This design was run with a modified .lib file in place of the original IHP SG13G2 PDK's. Gate delays, capacitances and power were changed (see the excerpt below), so these are not the results of the original IHP SG13G2. The PDK's .lef, .gds and wire RC files are unchanged.

$ cat src/rtl/dot_product_sequencer.sv
// dot_product_sequencer
// Takes (length, seed) commands and streams operand pairs into one FMA lane.
// The first beat of every command loads the FMA with seed + a*b, so any value
// left in the accumulator by an earlier command is thrown away. One cycle
// after the last beat, the FMA accumulator is captured and offered on a
// valid/ready result port.
//
// state  | meaning
// -------+-----------------------------------------------------------
// IDLE   | ready for a command
// STREAM | pass accepted operand pairs to the FMA, count down remaining
// DRAIN  | FMA output settles; capture accumulator into res_data
// HOLD   | result offered, waiting for res_ready
module dot_product_sequencer #(
   parameter int WIDTH = 32,
   parameter int LEN_W = 8
) (
   input  logic             clk,
   input  logic             rst,
   input  logic             cmd_valid,
   output logic             cmd_ready,
   input  logic [LEN_W-1:0] cmd_len,
   input  logic [WIDTH-1:0] cmd_seed,
   input  logic             op_valid,
   output logic             op_ready,
   input  logic [WIDTH-1:0] op_a,
   input  logic [WIDTH-1:0] op_b,
   output logic [WIDTH-1:0] fma_a,
   output logic [WIDTH-1:0] fma_b,
   output logic [WIDTH-1:0] fma_seed,
   output logic             fma_load,
   output logic             fma_en,
   input  logic [WIDTH-1:0] fma_acc,
   output logic             res_valid,
   input  logic             res_ready,
   output logic [WIDTH-1:0] res_data,
   output logic             busy
);

   typedef enum logic [1:0] {
      S_IDLE   = 2'd0,
      S_STREAM = 2'd1,
      S_DRAIN  = 2'd2,
      S_HOLD   = 2'd3
   } state_t;

   state_t             state_q, state_d;
   logic [LEN_W-1:0]   remaining_q, remaining_d;
   logic               first_q, first_d;
   logic [WIDTH-1:0]   seed_q, seed_d;
   logic [WIDTH-1:0]   res_q, res_d;

   // State and datapath registers, synchronous active-high reset.
   always_ff @(posedge clk) begin
      if (rst) begin
         state_q     <= S_IDLE;
         remaining_q <= '0;
         first_q     <= 1'b0;
         seed_q      <= '0;
         res_q       <= '0;
      end else begin
         state_q     <= state_d;
         remaining_q <= remaining_d;
         first_q     <= first_d;
         seed_q      <= seed_d;
         res_q       <= res_d;
      end
   end

   // Next-state logic and outputs; every output is forced low while rst is high.
   always_comb begin
      state_d     = state_q;
      remaining_d = remaining_q;
      first_d     = first_q;
      seed_d      = seed_q;
      res_d       = res_q;

      cmd_ready   = 1'b0;
      op_ready    = 1'b0;
      fma_en      = 1'b0;
      fma_load    = 1'b0;
      fma_a       = '0;
      fma_b       = '0;
      res_valid   = 1'b0;

      case (state_q)
         S_IDLE: begin
            cmd_ready = 1'b1;
            if (cmd_valid) begin
               seed_d      = cmd_seed;
               remaining_d = cmd_len;
               first_d     = 1'b1;
               if (cmd_len == '0) begin
                  res_d   = cmd_seed;
                  state_d = S_HOLD;
               end else begin
                  state_d = S_STREAM;
               end
            end
         end
         S_STREAM: begin
            op_ready = 1'b1;
            fma_en   = op_valid;
            if (op_valid) begin
               fma_a       = op_a;
               fma_b       = op_b;
               fma_load    = first_q;
               first_d     = 1'b0;
               remaining_d = remaining_q - LEN_W'(1);
               if (remaining_q == LEN_W'(1)) begin
                  state_d = S_DRAIN;
               end
            end
         end
         S_DRAIN: begin
            res_d   = fma_acc;
            state_d = S_HOLD;
         end
         S_HOLD: begin
            res_valid = 1'b1;
            if (res_ready) begin
               state_d = S_IDLE;
            end
         end
         default: begin
            state_d = S_IDLE;
         end
      endcase

      fma_seed = seed_q;
      res_data = res_q;
      busy     = (state_q != S_IDLE);

      if (rst) begin
         cmd_ready = 1'b0;
         op_ready  = 1'b0;
         fma_en    = 1'b0;
         fma_load  = 1'b0;
         fma_a     = '0;
         fma_b     = '0;
         res_valid = 1'b0;
         fma_seed  = '0;
         res_data  = '0;
         busy      = 1'b0;
      end
   end

endmodule
$ cat config.mk
export PLATFORM = ihp-sg13g2
export DESIGN_NAME = dot_product_sequencer
export DESIGN_NICKNAME = d
export VERILOG_FILES = /design/src/rtl/dot_product_sequencer.sv
export SDC_FILE = /design/constraint.sdc
export NUM_CORES = 1
export LEC_CHECK = 0
export BUFFER_PORTS_ARGS = -buffer_cell sg13g2_buf_4
export CAP_MARGIN = 20
export CORE_ASPECT_RATIO = 1.4
export CORE_UTILIZATION = 48
export DETAILED_ROUTE_END_ITERATION = 8
export LIB_FILES = /design/modified/sg13g2_stdcell_typ_1p20V_25C.lib
export PLACE_DENSITY = 0.82
export SLEW_MARGIN = 15
export SYNTH_ARGS = -nofsm -noshare
export SYNTH_HDL_FRONTEND = slang
export SYNTH_SLANG_ARGS = --single-unit
export TNS_END_PERCENT = 50
$ cat constraint.sdc
create_clock -name clk -period 1.7 [get_ports clk]
set_input_delay 0.17 -clock clk [delete_from_list [all_inputs] [get_ports clk]]
set_output_delay 0.17 -clock clk [all_outputs]
set_load 0.005 [all_outputs]
$ cat ihp-sg13g2_excerpts/config.mk
# Some lines of ihp-sg13g2/config.mk
# The design's config.mk overrides what is set with ?=.
export DONT_USE_CELLS += \
sg13g2_lgcp_1 \
sg13g2_sighold \
sg13g2_slgcp_1 \
sg13g2_dfrbp_2
export CORE_MARGIN ?= 17.5
export PLACE_DENSITY ?= 0.65
export MIN_ROUTING_LAYER    ?= Metal2
export MAX_ROUTING_LAYER    ?= Metal5
$ cat ihp-sg13g2_excerpts/tech.lef
# Some lines of ihp-sg13g2/lef/sg13g2_tech.lef
LAYER Metal2
  TYPE ROUTING ;
  DIRECTION VERTICAL ;
  PITCH 0.48 ;
  WIDTH 0.20 ;
END Metal2
LAYER Metal3
  TYPE ROUTING ;
  DIRECTION HORIZONTAL ;
  PITCH 0.42 ;
  WIDTH 0.20 ;
END Metal3
LAYER Metal4
  TYPE ROUTING ;
  DIRECTION VERTICAL ;
  PITCH 0.48 ;
  WIDTH 0.20 ;
END Metal4
LAYER Metal5
  TYPE ROUTING ;
  DIRECTION HORIZONTAL ;
  PITCH 0.42 ;
  WIDTH 0.20 ;
END Metal5
# Some lines of ihp-sg13g2/lef/sg13g2_stdcell.lef
SITE CoreSite
  CLASS CORE ;
  SIZE 0.48 BY 3.78 ;
END CoreSite
$ cat ihp-sg13g2_excerpts/setRC.tcl
# Some lines of ihp-sg13g2/setRC.tcl
# Resistance in kohm and capacitance in pF, per um of wire. Final timing uses extracted values instead.
set_layer_rc -layer Metal2 -resistance 2.53519E-03 -capacitance 1.69121E-04
set_layer_rc -layer Metal3 -resistance 1.54329E-03 -capacitance 1.82832E-04
set_layer_rc -layer Metal4 -resistance 6.31424E-04 -capacitance 1.66454E-04
set_layer_rc -layer Metal5 -resistance 6.84051E-04 -capacitance 8.57431E-05
set_wire_rc -signal -resistance 2.07259E-03 -capacitance 1.73072E-04
set_wire_rc -clock -resistance 2.48603E-03 -capacitance 1.44812E-04
$ cat ihp-sg13g2_excerpts/modified/cells.lib
/* modified .lib (not the original values) */
/* Excerpt of the modified library that the flow read. Cells: for some kinds of gate, the type with
   the most instances after synthesis of run 1. It also covers part of the worst setup path after
   synthesis of run 1. Delay tables are given for some arcs of that path, cut to the rows and
   columns near its slews and loads. Of an arc's conditions, only those that set its delay on the
   path are kept. The other tables are samples, cut to their first index points. Other cells,
   attributes and tables are omitted. */
/* /design/modified/sg13g2_stdcell_typ_1p20V_25C.lib (modified) */
library (sg13g2_stdcell_typ_1p20V_25C) {
  delay_model : table_lookup;
  capacitive_load_unit (1,pf);
  leakage_power_unit : "1pW";
  time_unit : "1ns";
  voltage_unit : "1V";
  input_threshold_pct_fall : 50;
  input_threshold_pct_rise : 50;
  nom_voltage : 1.2;
  output_threshold_pct_fall : 50;
  output_threshold_pct_rise : 50;
  slew_lower_threshold_pct_fall : 20;
  slew_lower_threshold_pct_rise : 20;
  slew_upper_threshold_pct_fall : 80;
  slew_upper_threshold_pct_rise : 80;
  power_lut_template (POWER_7x7ds1) {
    variable_1 : input_transition_time;
    variable_2 : total_output_net_capacitance;
  }
  lu_table_template (TIMING_DELAY_7x7ds1) {
    variable_1 : input_net_transition;
    variable_2 : total_output_net_capacitance;
  }
  power_lut_template (passive_POWER_7x1ds1) {
    variable_1 : input_transition_time;
  }
  cell (sg13g2_a21oi_1) {
    area : 9.072;
    cell_leakage_power : 193.466;
    pin (Y) {
      direction : "output";
      function : "!((A1*A2)+B1)";
      internal_power () {
        related_pin : "B1";
        rise_power (POWER_7x7ds1) {
          index_1 ("0.0186, 0.0966, 0.174");
          index_2 ("0.001, 0.0234");
          values ( \
            "0.00295441, 0.00354387", \
            "0.0028761, 0.00321601", \
            "0.00307897, 0.00311517" \
          );
        }
      }
    }
    pin (A1) {
      direction : "input";
      capacitance : 0.00217002;
    }
    pin (A2) {
      direction : "input";
      capacitance : 0.00219563;
    }
    pin (B1) {
      direction : "input";
      capacitance : 0.00207237;
    }
  }
  cell (sg13g2_a21oi_2) {
    area : 14.5152;
    pin (Y) {
      direction : "output";
      function : "!((A1*A2)+B1)";
      timing () {
        related_pin : "A2";
        timing_sense : negative_unate;
        timing_type : combinational;
        cell_rise (TIMING_DELAY_7x7ds1) {
          index_1 ("0.0966, 0.174");
          index_2 ("0.001, 0.0468");
          values ( \
            "0.141387, 0.393941", \
            "0.170163, 0.444044" \
          );
        }
      }
    }
    pin (A1) {
      direction : "input";
      capacitance : 0.00418539;
    }
    pin (A2) {
      direction : "input";
      capacitance : 0.0043778;
    }
    pin (B1) {
      direction : "input";
      capacitance : 0.00406088;
    }
  }
  cell (sg13g2_a221oi_1) {
    area : 14.5152;
    pin (Y) {
      direction : "output";
      function : "!((A1*A2)+(B1*B2)+C1)";
      timing () {
        related_pin : "A2";
        timing_sense : negative_unate;
        timing_type : combinational;
        when : "(A1 * B1 * !B2 * !C1)";
        cell_rise (TIMING_DELAY_7x7ds1) {
          index_1 ("0.0186, 0.0966, 0.174");
          index_2 ("0.001, 0.0234");
          values ( \
            "0.213518, 0.572902", \
            "0.267998, 0.629645", \
            "0.30501, 0.6718" \
          );
        }
      }
    }
    pin (A1) {
      direction : "input";
      capacitance : 0.00213592;
    }
    pin (A2) {
      direction : "input";
      capacitance : 0.00216178;
    }
    pin (B1) {
      direction : "input";
      capacitance : 0.00210566;
    }
    pin (B2) {
      direction : "input";
      capacitance : 0.00217482;
    }
    pin (C1) {
      direction : "input";
      capacitance : 0.00205625;
    }
  }
  cell (sg13g2_and2_1) {
    area : 9.072;
    cell_leakage_power : 196.782;
    pin (X) {
      direction : "output";
      function : "(A*B)";
      timing () {
        related_pin : "A";
        timing_sense : positive_unate;
        timing_type : combinational;
        cell_rise (TIMING_DELAY_7x7ds1) {
          index_1 ("0.0186, 0.0966");
          index_2 ("0.001, 0.0234, 0.039");
          values ( \
            "0.102098, 0.208026, 0.275329", \
            "0.15167, 0.259097, 0.326283" \
          );
        }
      }
      internal_power () {
        related_pin : "B";
        rise_power (POWER_7x7ds1) {
          index_1 ("0.0186, 0.0966");
          index_2 ("0.001, 0.0234, 0.039");
          values ( \
            "0.0108069, 0.0113635, 0.0113668", \
            "0.010466, 0.0109643, 0.0110975" \
          );
        }
      }
    }
    pin (A) {
      direction : "input";
      capacitance : 0.00165266;
    }
    pin (B) {
      direction : "input";
      capacitance : 0.00164848;
    }
  }
  cell (sg13g2_buf_1) {
    area : 7.2576;
    cell_leakage_power : 135.69;
    pin (X) {
      direction : "output";
      function : "A";
    }
    pin (A) {
      direction : "input";
      capacitance : 0.00174281;
    }
  }
  cell (sg13g2_buf_8) {
    area : 23.5872;
    pin (X) {
      direction : "output";
      function : "A";
      timing () {
        related_pin : "A";
        timing_sense : positive_unate;
        timing_type : combinational;
        cell_rise (TIMING_DELAY_7x7ds1) {
          index_1 ("0.0186, 0.0966, 0.174");
          index_2 ("0.001, 0.1872");
          values ( \
            "0.0871578, 0.200789", \
            "0.146138, 0.261604", \
            "0.184511, 0.303039" \
          );
        }
      }
    }
    pin (A) {
      direction : "input";
      capacitance : 0.00659565;
    }
  }
  cell (sg13g2_dfrbpq_1) {
    area : 48.9888;
    cell_leakage_power : 765.774;
    pin (Q) {
      direction : "output";
      function : "IQ";
      timing () {
        related_pin : "CLK";
        timing_sense : non_unate;
        timing_type : rising_edge;
        cell_rise (TIMING_DELAY_7x7ds1) {
          index_1 ("0.0186, 0.0966, 0.174");
          index_2 ("0.001, 0.0234, 0.039");
          values ( \
            "0.232905, 0.330118, 0.394659", \
            "0.288886, 0.386956, 0.45167", \
            "0.327132, 0.425023, 0.48972" \
          );
        }
      }
    }
    pin (CLK) {
      direction : "input";
      capacitance : 0.00240962;
      internal_power () {
        rise_power (passive_POWER_7x1ds1) {
          index_1 ("0.0186, 0.0966");
          values ( \
            "0.0118201, 0.0114067" \
          );
        }
      }
    }
    pin (D) {
      direction : "input";
      capacitance : 0.00123507;
    }
    pin (RESET_B) {
      direction : "input";
      capacitance : 0.00442539;
    }
    ff (IQ,IQN) {
      clear : "RESET_B'";
      clocked_on : "CLK";
      next_state : "D";
    }
  }
  cell (sg13g2_inv_1) {
    area : 5.4432;
    cell_leakage_power : 132.937;
    pin (Y) {
      direction : "output";
      function : "!(A)";
      timing () {
        related_pin : "A";
        timing_sense : negative_unate;
        timing_type : combinational;
        cell_rise (TIMING_DELAY_7x7ds1) {
          index_1 ("0.0186, 0.0966, 0.174");
          index_2 ("0.001, 0.0234, 0.039");
          values ( \
            "0.0263228, 0.108668, 0.164015", \
            "0.0509868, 0.163045, 0.220598", \
            "0.0633079, 0.206118, 0.270383" \
          );
        }
      }
    }
    pin (A) {
      direction : "input";
      capacitance : 0.00229396;
    }
  }
  cell (sg13g2_mux2_1) {
    area : 18.144;
    cell_leakage_power : 591.214;
    pin (X) {
      direction : "output";
      function : "(!S*A0)+(S*A1)";
      timing () {
        related_pin : "A0";
        timing_sense : positive_unate;
        timing_type : combinational;
        cell_rise (TIMING_DELAY_7x7ds1) {
          index_1 ("0.0186, 0.0966, 0.174");
          index_2 ("0.001, 0.0234");
          values ( \
            "0.141528, 0.268037", \
            "0.205147, 0.332252", \
            "0.248439, 0.377144" \
          );
        }
      }
    }
    pin (A0) {
      direction : "input";
      capacitance : 0.00239127;
    }
    pin (A1) {
      direction : "input";
      capacitance : 0.00248076;
    }
    pin (S) {
      direction : "input";
      capacitance : 0.00434327;
    }
  }
  cell (sg13g2_nand2_1) {
    area : 7.2576;
    cell_leakage_power : 155.179;
    pin (Y) {
      direction : "output";
      function : "!(A*B)";
      timing () {
        related_pin : "A";
        timing_sense : negative_unate;
        timing_type : combinational;
        cell_fall (TIMING_DELAY_7x7ds1) {
          index_1 ("0.0186, 0.0966");
          index_2 ("0.001, 0.0234");
          values ( \
            "0.0476359, 0.196144", \
            "0.0836313, 0.261646" \
          );
        }
      }
    }
    pin (A) {
      direction : "input";
      capacitance : 0.00253962;
    }
    pin (B) {
      direction : "input";
      capacitance : 0.00262075;
    }
  }
  cell (sg13g2_nor2b_1) {
    area : 9.072;
    cell_leakage_power : 177.151;
    pin (Y) {
      direction : "output";
      function : "!(A+!B_N)";
      timing () {
        related_pin : "A";
        timing_sense : negative_unate;
        timing_type : combinational;
        cell_rise (TIMING_DELAY_7x7ds1) {
          index_1 ("0.0186, 0.0966, 0.174");
          index_2 ("0.001, 0.0234");
          values ( \
            "0.0483911, 0.230281", \
            "0.0798081, 0.278603", \
            "0.0967443, 0.324419" \
          );
        }
      }
    }
    pin (A) {
      direction : "input";
      capacitance : 0.00251419;
    }
    pin (B_N) {
      direction : "input";
      capacitance : 0.0019487;
    }
  }
  cell (sg13g2_o21ai_1) {
    area : 9.072;
    cell_leakage_power : 217.821;
    pin (Y) {
      direction : "output";
      function : "!((A1+A2)*B1)";
      timing () {
        related_pin : "B1";
        timing_sense : negative_unate;
        timing_type : combinational;
        when : "(!A1 * A2)";
        cell_fall (TIMING_DELAY_7x7ds1) {
          index_1 ("0.0186, 0.0966");
          index_2 ("0.001, 0.0234");
          values ( \
            "0.0485467, 0.199419", \
            "0.0815967, 0.262199" \
          );
        }
      }
    }
    pin (A1) {
      direction : "input";
      capacitance : 0.00313554;
    }
    pin (A2) {
      direction : "input";
      capacitance : 0.00310676;
    }
    pin (B1) {
      direction : "input";
      capacitance : 0.00298496;
    }
  }
  cell (sg13g2_or4_1) {
    area : 14.5152;
    cell_leakage_power : 202.298;
    pin (X) {
      direction : "output";
      function : "(A+B+C+D)";
      timing () {
        related_pin : "A";
        timing_sense : positive_unate;
        timing_type : combinational;
        cell_rise (TIMING_DELAY_7x7ds1) {
          index_1 ("0.0186, 0.0966, 0.174");
          index_2 ("0.001, 0.0234, 0.039");
          values ( \
            "0.120239, 0.2442, 0.322849", \
            "0.196921, 0.32061, 0.399286", \
            "0.24991, 0.375797, 0.454187" \
          );
        }
      }
    }
    pin (A) {
      direction : "input";
      capacitance : 0.00214792;
    }
    pin (B) {
      direction : "input";
      capacitance : 0.00207263;
    }
    pin (C) {
      direction : "input";
      capacitance : 0.00204544;
    }
    pin (D) {
      direction : "input";
      capacitance : 0.0019773;
    }
  }
  cell (sg13g2_tiehi) {
    area : 7.2576;
    cell_leakage_power : 145.165;
    pin (L_HI) {
      direction : "output";
      function : "1";
    }
  }
}
The following results are with the modified .lib, not the original.
# Cells and area after synthesis of run 1, for the excerpt's cell types
# cell n area_um2
set synth_cell_usage {}
lappend synth_cell_usage {dfrbpq_1 75 3674.2}
lappend synth_cell_usage {and2_1 72 653.2}
lappend synth_cell_usage {a21oi_1 71 644.1}
lappend synth_cell_usage {nand2_1 69 500.8}
lappend synth_cell_usage {nor2b_1 63 571.5}
lappend synth_cell_usage {buf_1 28 203.2}
lappend synth_cell_usage {o21ai_1 18 163.3}
lappend synth_cell_usage {inv_1 16 87.1}
lappend synth_cell_usage {buf_8 14 330.2}
lappend synth_cell_usage {a221oi_1 7 101.6}
lappend synth_cell_usage {mux2_1 1 18.1}
lappend synth_cell_usage {a21oi_2 1 14.5}
lappend synth_cell_usage {or4_1 1 14.5}
lappend synth_cell_usage {tiehi 1 7.3}
lappend synth_cell_usage {{types not in the excerpt (16)} 146 1533.8}
lappend synth_cell_usage {total 583 8517.5}

# Slew, load and delay along the worst setup path after synthesis of run 1
# OpenSTA, ideal clock, no wires.
dict set report synth_path_start {
  path_type {flip-flop to flip-flop}
  launch_clock_arrival_ns 0.0000
}
# cell pins edges input_slew_ns output_load_pF cell_delay_ns t_out_ns
set synth_arcs {}
lappend synth_arcs {dfrbpq_1 {CLK to Q} {rise to rise} 0.0000 0.0095 0.2562 0.2562}
lappend synth_arcs {buf_8 {A to X} {rise to rise} 0.0740 0.0259 0.1444 0.4007}
lappend synth_arcs {nand2_1 {A to Y} {rise to fall} 0.0450 0.0094 0.1189 0.5196}
lappend synth_arcs {a21oi_2 {A2 to Y} {fall to rise} 0.1077 0.0098 0.1945 0.7141}
lappend synth_arcs {buf_8 {A to X} {rise to rise} 0.1316 0.0267 0.1796 0.8937}
lappend synth_arcs {o21ai_1 {B1 to Y} {rise to fall} 0.0498 0.0021 0.0700 0.9637}
lappend synth_arcs {a221oi_1 {A2 to Y} {fall to rise} 0.0667 0.0012 0.2507 1.2144}
dict set report synth_path_end {
  t_arrival_ns 1.2144
  t_required_ns 1.4615
  slack_ns 0.2471
}

The following results are with the modified .lib, not the original.
==> flow_summary_export.csv, run 1 <==
group,metric,value,unit
logic_synthesis,syn_area,8520,sq um
clock_network,numCtsBuffers,17,
logic_synthesis,ys_types,30,
logic_synthesis,ys_seq_area_share,43.1,%
floorplan,taps,0,
sta,relSlewSlack,87.7,%
routing,num_vias,5776,
critical_path,crit_slowest_cell,"dfrbpq_2",
routing,drc_errors,0,
global_route,overflow,0,
routing,vias_per_cell,5.75,
global_route,metal4_usage,0.487,%
global_route,use_metal2,36.9,%
critical_path,reg2regPathDepth,9,
worst_hold_path,min_to,"first_q$_SDFFE_PP0P_",
clock_network,clk_latency,0.44,ns
cells_and_area,area_growth,76.5,%
routing,wl_per_cell,30.3,um
critical_path,cp_cell_sequence,"nand2b_1 > nor3_2 > buf_8 > buf_16 > buf_16 > and2_1 > buf_4",
flow_run,cap_violations,0,
critical_path,max_stage_delay,0.28,ns
sta,drv_fanout,1,
sta,fin_ws,-0.417,ns
clock_network,clkTransAtPathRegs,0.04,ns
critical_path,worst_path_most_repeated_cell,"buf_16",
sta,setup_viol,131,
critical_path,cp-start-kind,"flop",
floorplan,core-area,17400,sq um
floorplan,die_h,193,um
sta,tightest_slew,0.309,ns
outcome,status,"complete, but fails checks",
critical_path,critPathMaxFanout,6,
floorplan,die_w,148,um
critical_path,critPathArrivalTime,1.95,ns
global_route,grt_antenna_before_repair,0,
cells_and_area,layout_common_cells,"buf_4, tiehi, dfrbpq_1, nand2_1, a21oi_1",
clock_network,cts_tree,"done",
critical_path,path_class,"flop to output pin",
pwr,power.total,6.33,mW
outcome,violations,"fanout limit, setup timing",
worst_hold_path,min_from,"rst",
cells_and_area,nFillCells,585,
routing,drt_iter0_markers,412,
sta,min_period,2.12,ns
cells_and_area,design_area,15000,sq um
cells_and_area,final_common_cell,"buf_4",
global_route,grt_use_total,13.6,%
logic_synthesis,netlist_top_cells_area,"dfrbpq_1, and2_1, a21oi_1",
global_route,grt_max_degree,17,
critical_path,path_depth,7,
global_route,grt_pass1_wl,42200,um
logic_synthesis,synth_seq_cells,75,
cells_and_area,fin_util,86.4,%
sta,period_share,125,%
cells_and_area,finalNetCount,1142,
pwr,vdd_drop_max,18.4,mV
sta,hold_violations,0,
clock_network,hold_buffers,0,
logic_synthesis,synth_top_cell_area_share,43.1,%
floorplan,dieArea,28400,sq um
routing,first_pass_iters,5,
sta,fin_setup_tns,-28.59,ns
pwr,p_per_area,421,nW/um^2
global_route,top_usage_layer,"Metal2",
global_route,grt_pass1_vias,5569,
placement,placed_cell_area,13100,sq um
floorplan,start_util,48.9,%
logic_synthesis,syn_inst,583,
placement,gp_congestion,0.565,
routing,drt-total-wl,30400,um
placement,pre_cts_ws,-0.246,ns
logic_synthesis,synth_area_leader_cell,"dfrbpq_1",
critical_path,r2r_start,"state_q[1]$_SDFFE_PP0P_",
cells_and_area,antenna_cells,0,
cells_and_area,layout-drive-gt1-share,36.9,%
clock_network,cts.sinks,75,
clock_network,h-tree-depth,4,
sta,finClkSkew,0.00816,ns
clock_network,clockBufferDepth,2,
critical_path,cpLargestDelayFamily,"buffers and inverters",
pwr,leakagePower,534,nW
critical_path,timing.rr.end,"res_q[28]$_SDFFE_PP0P_",
critical_path,worstPathRequired,1.53,ns
worst_hold_path,min_delay_path_depth,2,
critical_path,r2r_slack,-0.23,ns
placement,port-buffer-count,274,
sta,fmax,0.472,GHz
sta,final_max_slew_viol_count,0,
critical_path,cp_num_buf_inv,4,
clock_network,cts_root_buf,"buf_8",
critical_path,worstSetupEndpointType,"output pin",
global_route,grt.metal3_usage,19.3,%
placement,hpwl,23300,um
routing,drtAntennaViolNets,0,
floorplan,rows,41,
logic_synthesis,synth_area_per_cell,14.6,sq um
logic_synthesis,synth_warnings,1,
worst_hold_path,hold_path_class,"primary input to flop",
floorplan,num_io_pins,275,
sta,rsz0062_at_grt,"yes",
cell families after synthesis:
family / count (synthesis) / synth area share [%]
other cells: 1 / 0.0852
buf+inv: 79 / 9.91
flops: 75 / 43.1
compound gates: 128 / 14.8
mux: 1 / 0.213
simple gates: 299 / 31.8
what timing repair did:
action / CTS / global route
pin swaps: 46 / 31
setup buffers: 3 / 5
setup endpoints to repair: 106 / 143
gates resized for setup: 91 / 46
per-layer routing:
layer	part of all wire (%)	routed length [um]
Metal4	5.9	1780
Metal5	0.079	24
Metal2	53	16100
Metal3	41	12500
where the power goes:
part           switching, mW  internal (mW)
clock network          0.517           2.05
registers             0.0395           2.68
logic                  0.330          0.713
total                  0.887           5.44
state kept, by name (all words and copies together) (netlist names):
| signal | flops |
|---|---|
| seed_q | 32 |
| state_q | 2 |
| first_q | 1 |
| res_q | 32 |
| remaining_q | 8 |
how the worst max path moves through the flow:
stage	startpoint	end	slack, ns
global route	state_q[1]$_SDFFE_PP0P_	fma_a[20]	-0.51
global placement	cmd_len[6]	res_q[5]$_SDFFE_PP0P_	-0.18
CTS	state_q[1]$_SDFFE_PP0P_	fma_a[20]	-0.37
floorplan	state_q[0]$_SDFFE_PP0P_	remaining_q[2]$_SDFFE_PP0P_	0.25
detailed placement	cmd_len[6]	res_q[8]$_SDFFE_PP0P_	-0.25
finish	state_q[1]$_SDFFE_PP0P_	fma_a[10]	-0.42
layout make-up:
class	instances	area, sq um	share of cell area, %
Tie cell	75	544	3.62
Clock inverter	5	27.2	0.181
Sequential cell	75	3680	24.5
Clock buffer	17	749	4.98
Timing Repair Buffer	388	5890	39.2
Inverter	16	87.1	0.579
Multi-Input combinational cell	428	4060	27.0
synthesized netlist by cell type, drive strengths merged:
cell type,number
mux2,1
and2,72
nor4,6
tiehi,1
a21o,1
or2,1
nor2b,63
and3,29
a22oi,30
dfrbpq,75
a221oi,7
nor3,6
nor2,14
a21oi,72
nand4,3
nand2,70
or4,1
nand2b,3
nand3,31
o21ai,18
inv,16
buf,63
stage by stage:
stage / hold slack (ns) / std cells
detailed placement: 0.469 / 975
finish: 0.0183 / 1004
global route: 0.00273 / 1004
global placement: 0.444 / 975
CTS: 0.000938 / 1000
floorplan: 0.350 / 657
Note: power is estimated with default switching activity, not from simulation.
==> run 2: changes to the inputs <==
Settings changed: CORE_UTILIZATION 48 to 30, PLACE_DENSITY 0.82 to 0.55.
The following results are with the modified .lib, not the original.
==> run 2 against run 1 <==
Global-route usage is 4.2 points lower. Final area is 1.9% higher. Largest power group unchanged. Critical path type unchanged. Via count is 5.9% lower. The flow still finishes with violations (fanout limit, setup timing).
==> flow_summary_export.csv, run 2 (synthesized netlist as in run 1, its figures left out) <==
group,metric,value,unit
floorplan,rows,52,
pwr,p_clk_share,40.3,%
global_route,grt_use_total,9.42,%
clock_network,cts_root_buf,"buf_8",
floorplan,die_h,234,um
critical_path,worstPathRequired,1.53,ns
clock_network,h-tree-depth,4,
sta,rsz0062_at_grt,"yes",
cells_and_area,layout_common_cells,"buf_4, buf_8, tiehi, dfrbpq_1, and2_1",
critical_path,critPathArrivalTime,1.89,ns
sta,period_share,121,%
critical_path,max_stage_delay,0.28,ns
critical_path,path_class,"flop to output pin",
clock_network,clk_latency,0.43,ns
critical_path,crit_slowest_cell,"dfrbpq_2",
routing,vias_per_cell,5.33,
routing,wl_per_cell,29.8,um
sta,finClkSkew,0.00336,ns
cells_and_area,antenna_cells,0,
routing,metal3_length,13600,um
routing,drt-metal2-wl,15900,um
critical_path,cp-start-kind,"flop",
clock_network,numCtsBuffers,17,
routing,num_vias,5436,
pwr,p_sw_share,13.8,%
clock_network,hold_buffers,0,
flow_run,cap_violations,0,
floorplan,taps,0,
clock_network,cts.sinks,75,
pwr,p_seq_share,42.8,%
critical_path,cp_cell_sequence,"nand2b_1 > nor3_2 > buf_8 > buf_2 > buf_16 > and2_1 > buf_8",
critical_path,reg2regPathDepth,8,
sta,final_max_slew_viol_count,0,
placement,port-buffer-count,274,
routing,first_pass_iters,6,
pwr,p_per_area,415,nW/um^2
routing,drc_errors,0,
cells_and_area,area_growth,79.8,%
sta,holdWs,0.0386,ns
placement,placedCellCount,980,
global_route,overflow,0,
pwr,leakagePower,2060,nW
global_route,grt_pass1_wl,43000,um
sta,min_period,2.06,ns
sta,fin_setup_tns,-25.10,ns
clock_network,clockBufferDepth,2,
sta,fmax,0.486,GHz
sta,hold_violations,0,
cells_and_area,final_common_cell,"buf_4",
critical_path,worstSetupEndpointType,"output pin",
global_route,grt_pass1_vias,5509,
routing,drtAntennaViolNets,0,
worst_hold_path,hold_path_class,"primary input to flop",
global_route,grt_max_degree,17,
pwr,vdd_drop_max,10.3,mV
critical_path,worst_path_most_repeated_cell,"buf_8",
sta,drv_fanout,1,
clock_network,clkTransAtPathRegs,0.05,ns
worst_hold_path,min_to,"seed_q[20]$_SDFFE_PP0P_",
worst_hold_path,min_from,"cmd_seed[20]",
worst_hold_path,min_delay_path_depth,3,
routing,drt_iter0_markers,347,
floorplan,core-area,27900,sq um
floorplan,die_w,177,um
placement,hpwl,24700,um
cells_and_area,finalNetCount,1157,
critical_path,critPathMaxFanout,8,
pwr,p_int,5.47,mW
floorplan,start_util,30.5,%
cells_and_area,top_regs,"res_q: 32 flops, seed_q: 32 flops, remaining_q: 8 flops",
cells_and_area,layout-drive-gt1-share,37.4,%
sta,fin_ws,-0.359,ns
critical_path,r2r_start,"state_q[0]$_SDFFE_PP0P_",
sta,relSlewSlack,85.6,%
clock_network,cts_tree,"done",
critical_path,timing.rr.end,"remaining_q[6]$_SDFFE_PP0P_",
outcome,violations,"fanout limit, setup timing",
routing,wl_metal4,770,um
pwr,power_switching,0.880,mW
sta,setup_viol,139,
pwr,combPwrFrac,16.9,%
floorplan,num_io_pins,275,
global_route,grt_antenna_before_repair,0,
cells_and_area,stdcell_count,1019,
sta,tightest_slew,0.362,ns
placement,gp_congestion,0.587,
critical_path,r2r_slack,-0.19,ns
floorplan,dieArea,41600,sq um
routing,drt-total-wl,30300,um
outcome,status,"complete, but fails checks",
## run 2: how the worst max path moves through the flow
| stage | from | endpoint | cells past startpoint | slack [ns] |
|---|---|---|---|---|
| after global routing | state_q[1]$_SDFFE_PP0P_ | fma_b[3] | 7 | -0.57 |
| after detailed placement | cmd_len[6] | res_q[18]$_SDFFE_PP0P_ | 7 | -0.27 |
| after floorplan | state_q[0]$_SDFFE_PP0P_ | remaining_q[2]$_SDFFE_PP0P_ | 6 | 0.25 |
| after global placement | cmd_len[6] | res_q[20]$_SDFFE_PP0P_ | 7 | -0.30 |
| after CTS | state_q[1]$_SDFFE_PP0P_ | fma_load | 7 | -0.37 |
| final | state_q[1]$_SDFFE_PP0P_ | fma_a[27] | 7 | -0.36 |
## run 2: power groups by stage
stage	sequential, mW	clock (mW)	combinational (mW)
floorplan	2.73	0	0.409
global placement	2.75	0	0.848
detailed placement	2.75	0	0.856
CTS	2.72	2.61	0.961
global route	2.72	2.69	1.15
finish	2.72	2.56	1.08
## run 2: what timing repair did
action,in CTS,in global routing
setup buffers,7,12
hold endpoints to repair,0,0
pin swaps,56,22
endpoints found under the setup margin,134,152
gates resized for setup,102,65
## run 2: metrics by stage
stage / worst slack, ns / area (sq um) / total power [mW] / util (%)
after floorplan: 0.247 / 9060 / 3.14 / -
after global placement: -0.296 / 13100 / 3.60 / 47.1
after detailed placement: -0.271 / 13100 / 3.61 / 47.1
after CTS: -0.366 / 14800 / 6.29 / 52.9
after global routing: -0.568 / 15300 / 6.56 / 54.8
final: -0.359 / 15300 / 6.35 / 54.8
## run 2: layout make-up
| type | instances | area [sq um] |
|---|---|---|
| flip-flops and latches | 75 | 3680 |
| tie cells | 75 | 544 |
| clock inverters | 5 | 27.2 |
| multi-input cells | 428 | 4080 |
| clock buffers | 17 | 749 |
| repair buffers | 403 | 6150 |
| fillers | 1549 | 12600 |
| inverters | 16 | 92.5 |
## run 2: critical path: cells and delay by family, from the launching register on
family	cells	cell delay (ns)
AND/OR/NAND/NOR	3	0.53
flip-flops	1	0.28
buffers and inverters	4	0.66
## run 2: per-layer routing
metal	track usage [%]	share of wire, %
Metal2	23.8	52
Metal3	14.6	45
Metal4	0.129	2.5
Metal5	0	0.049
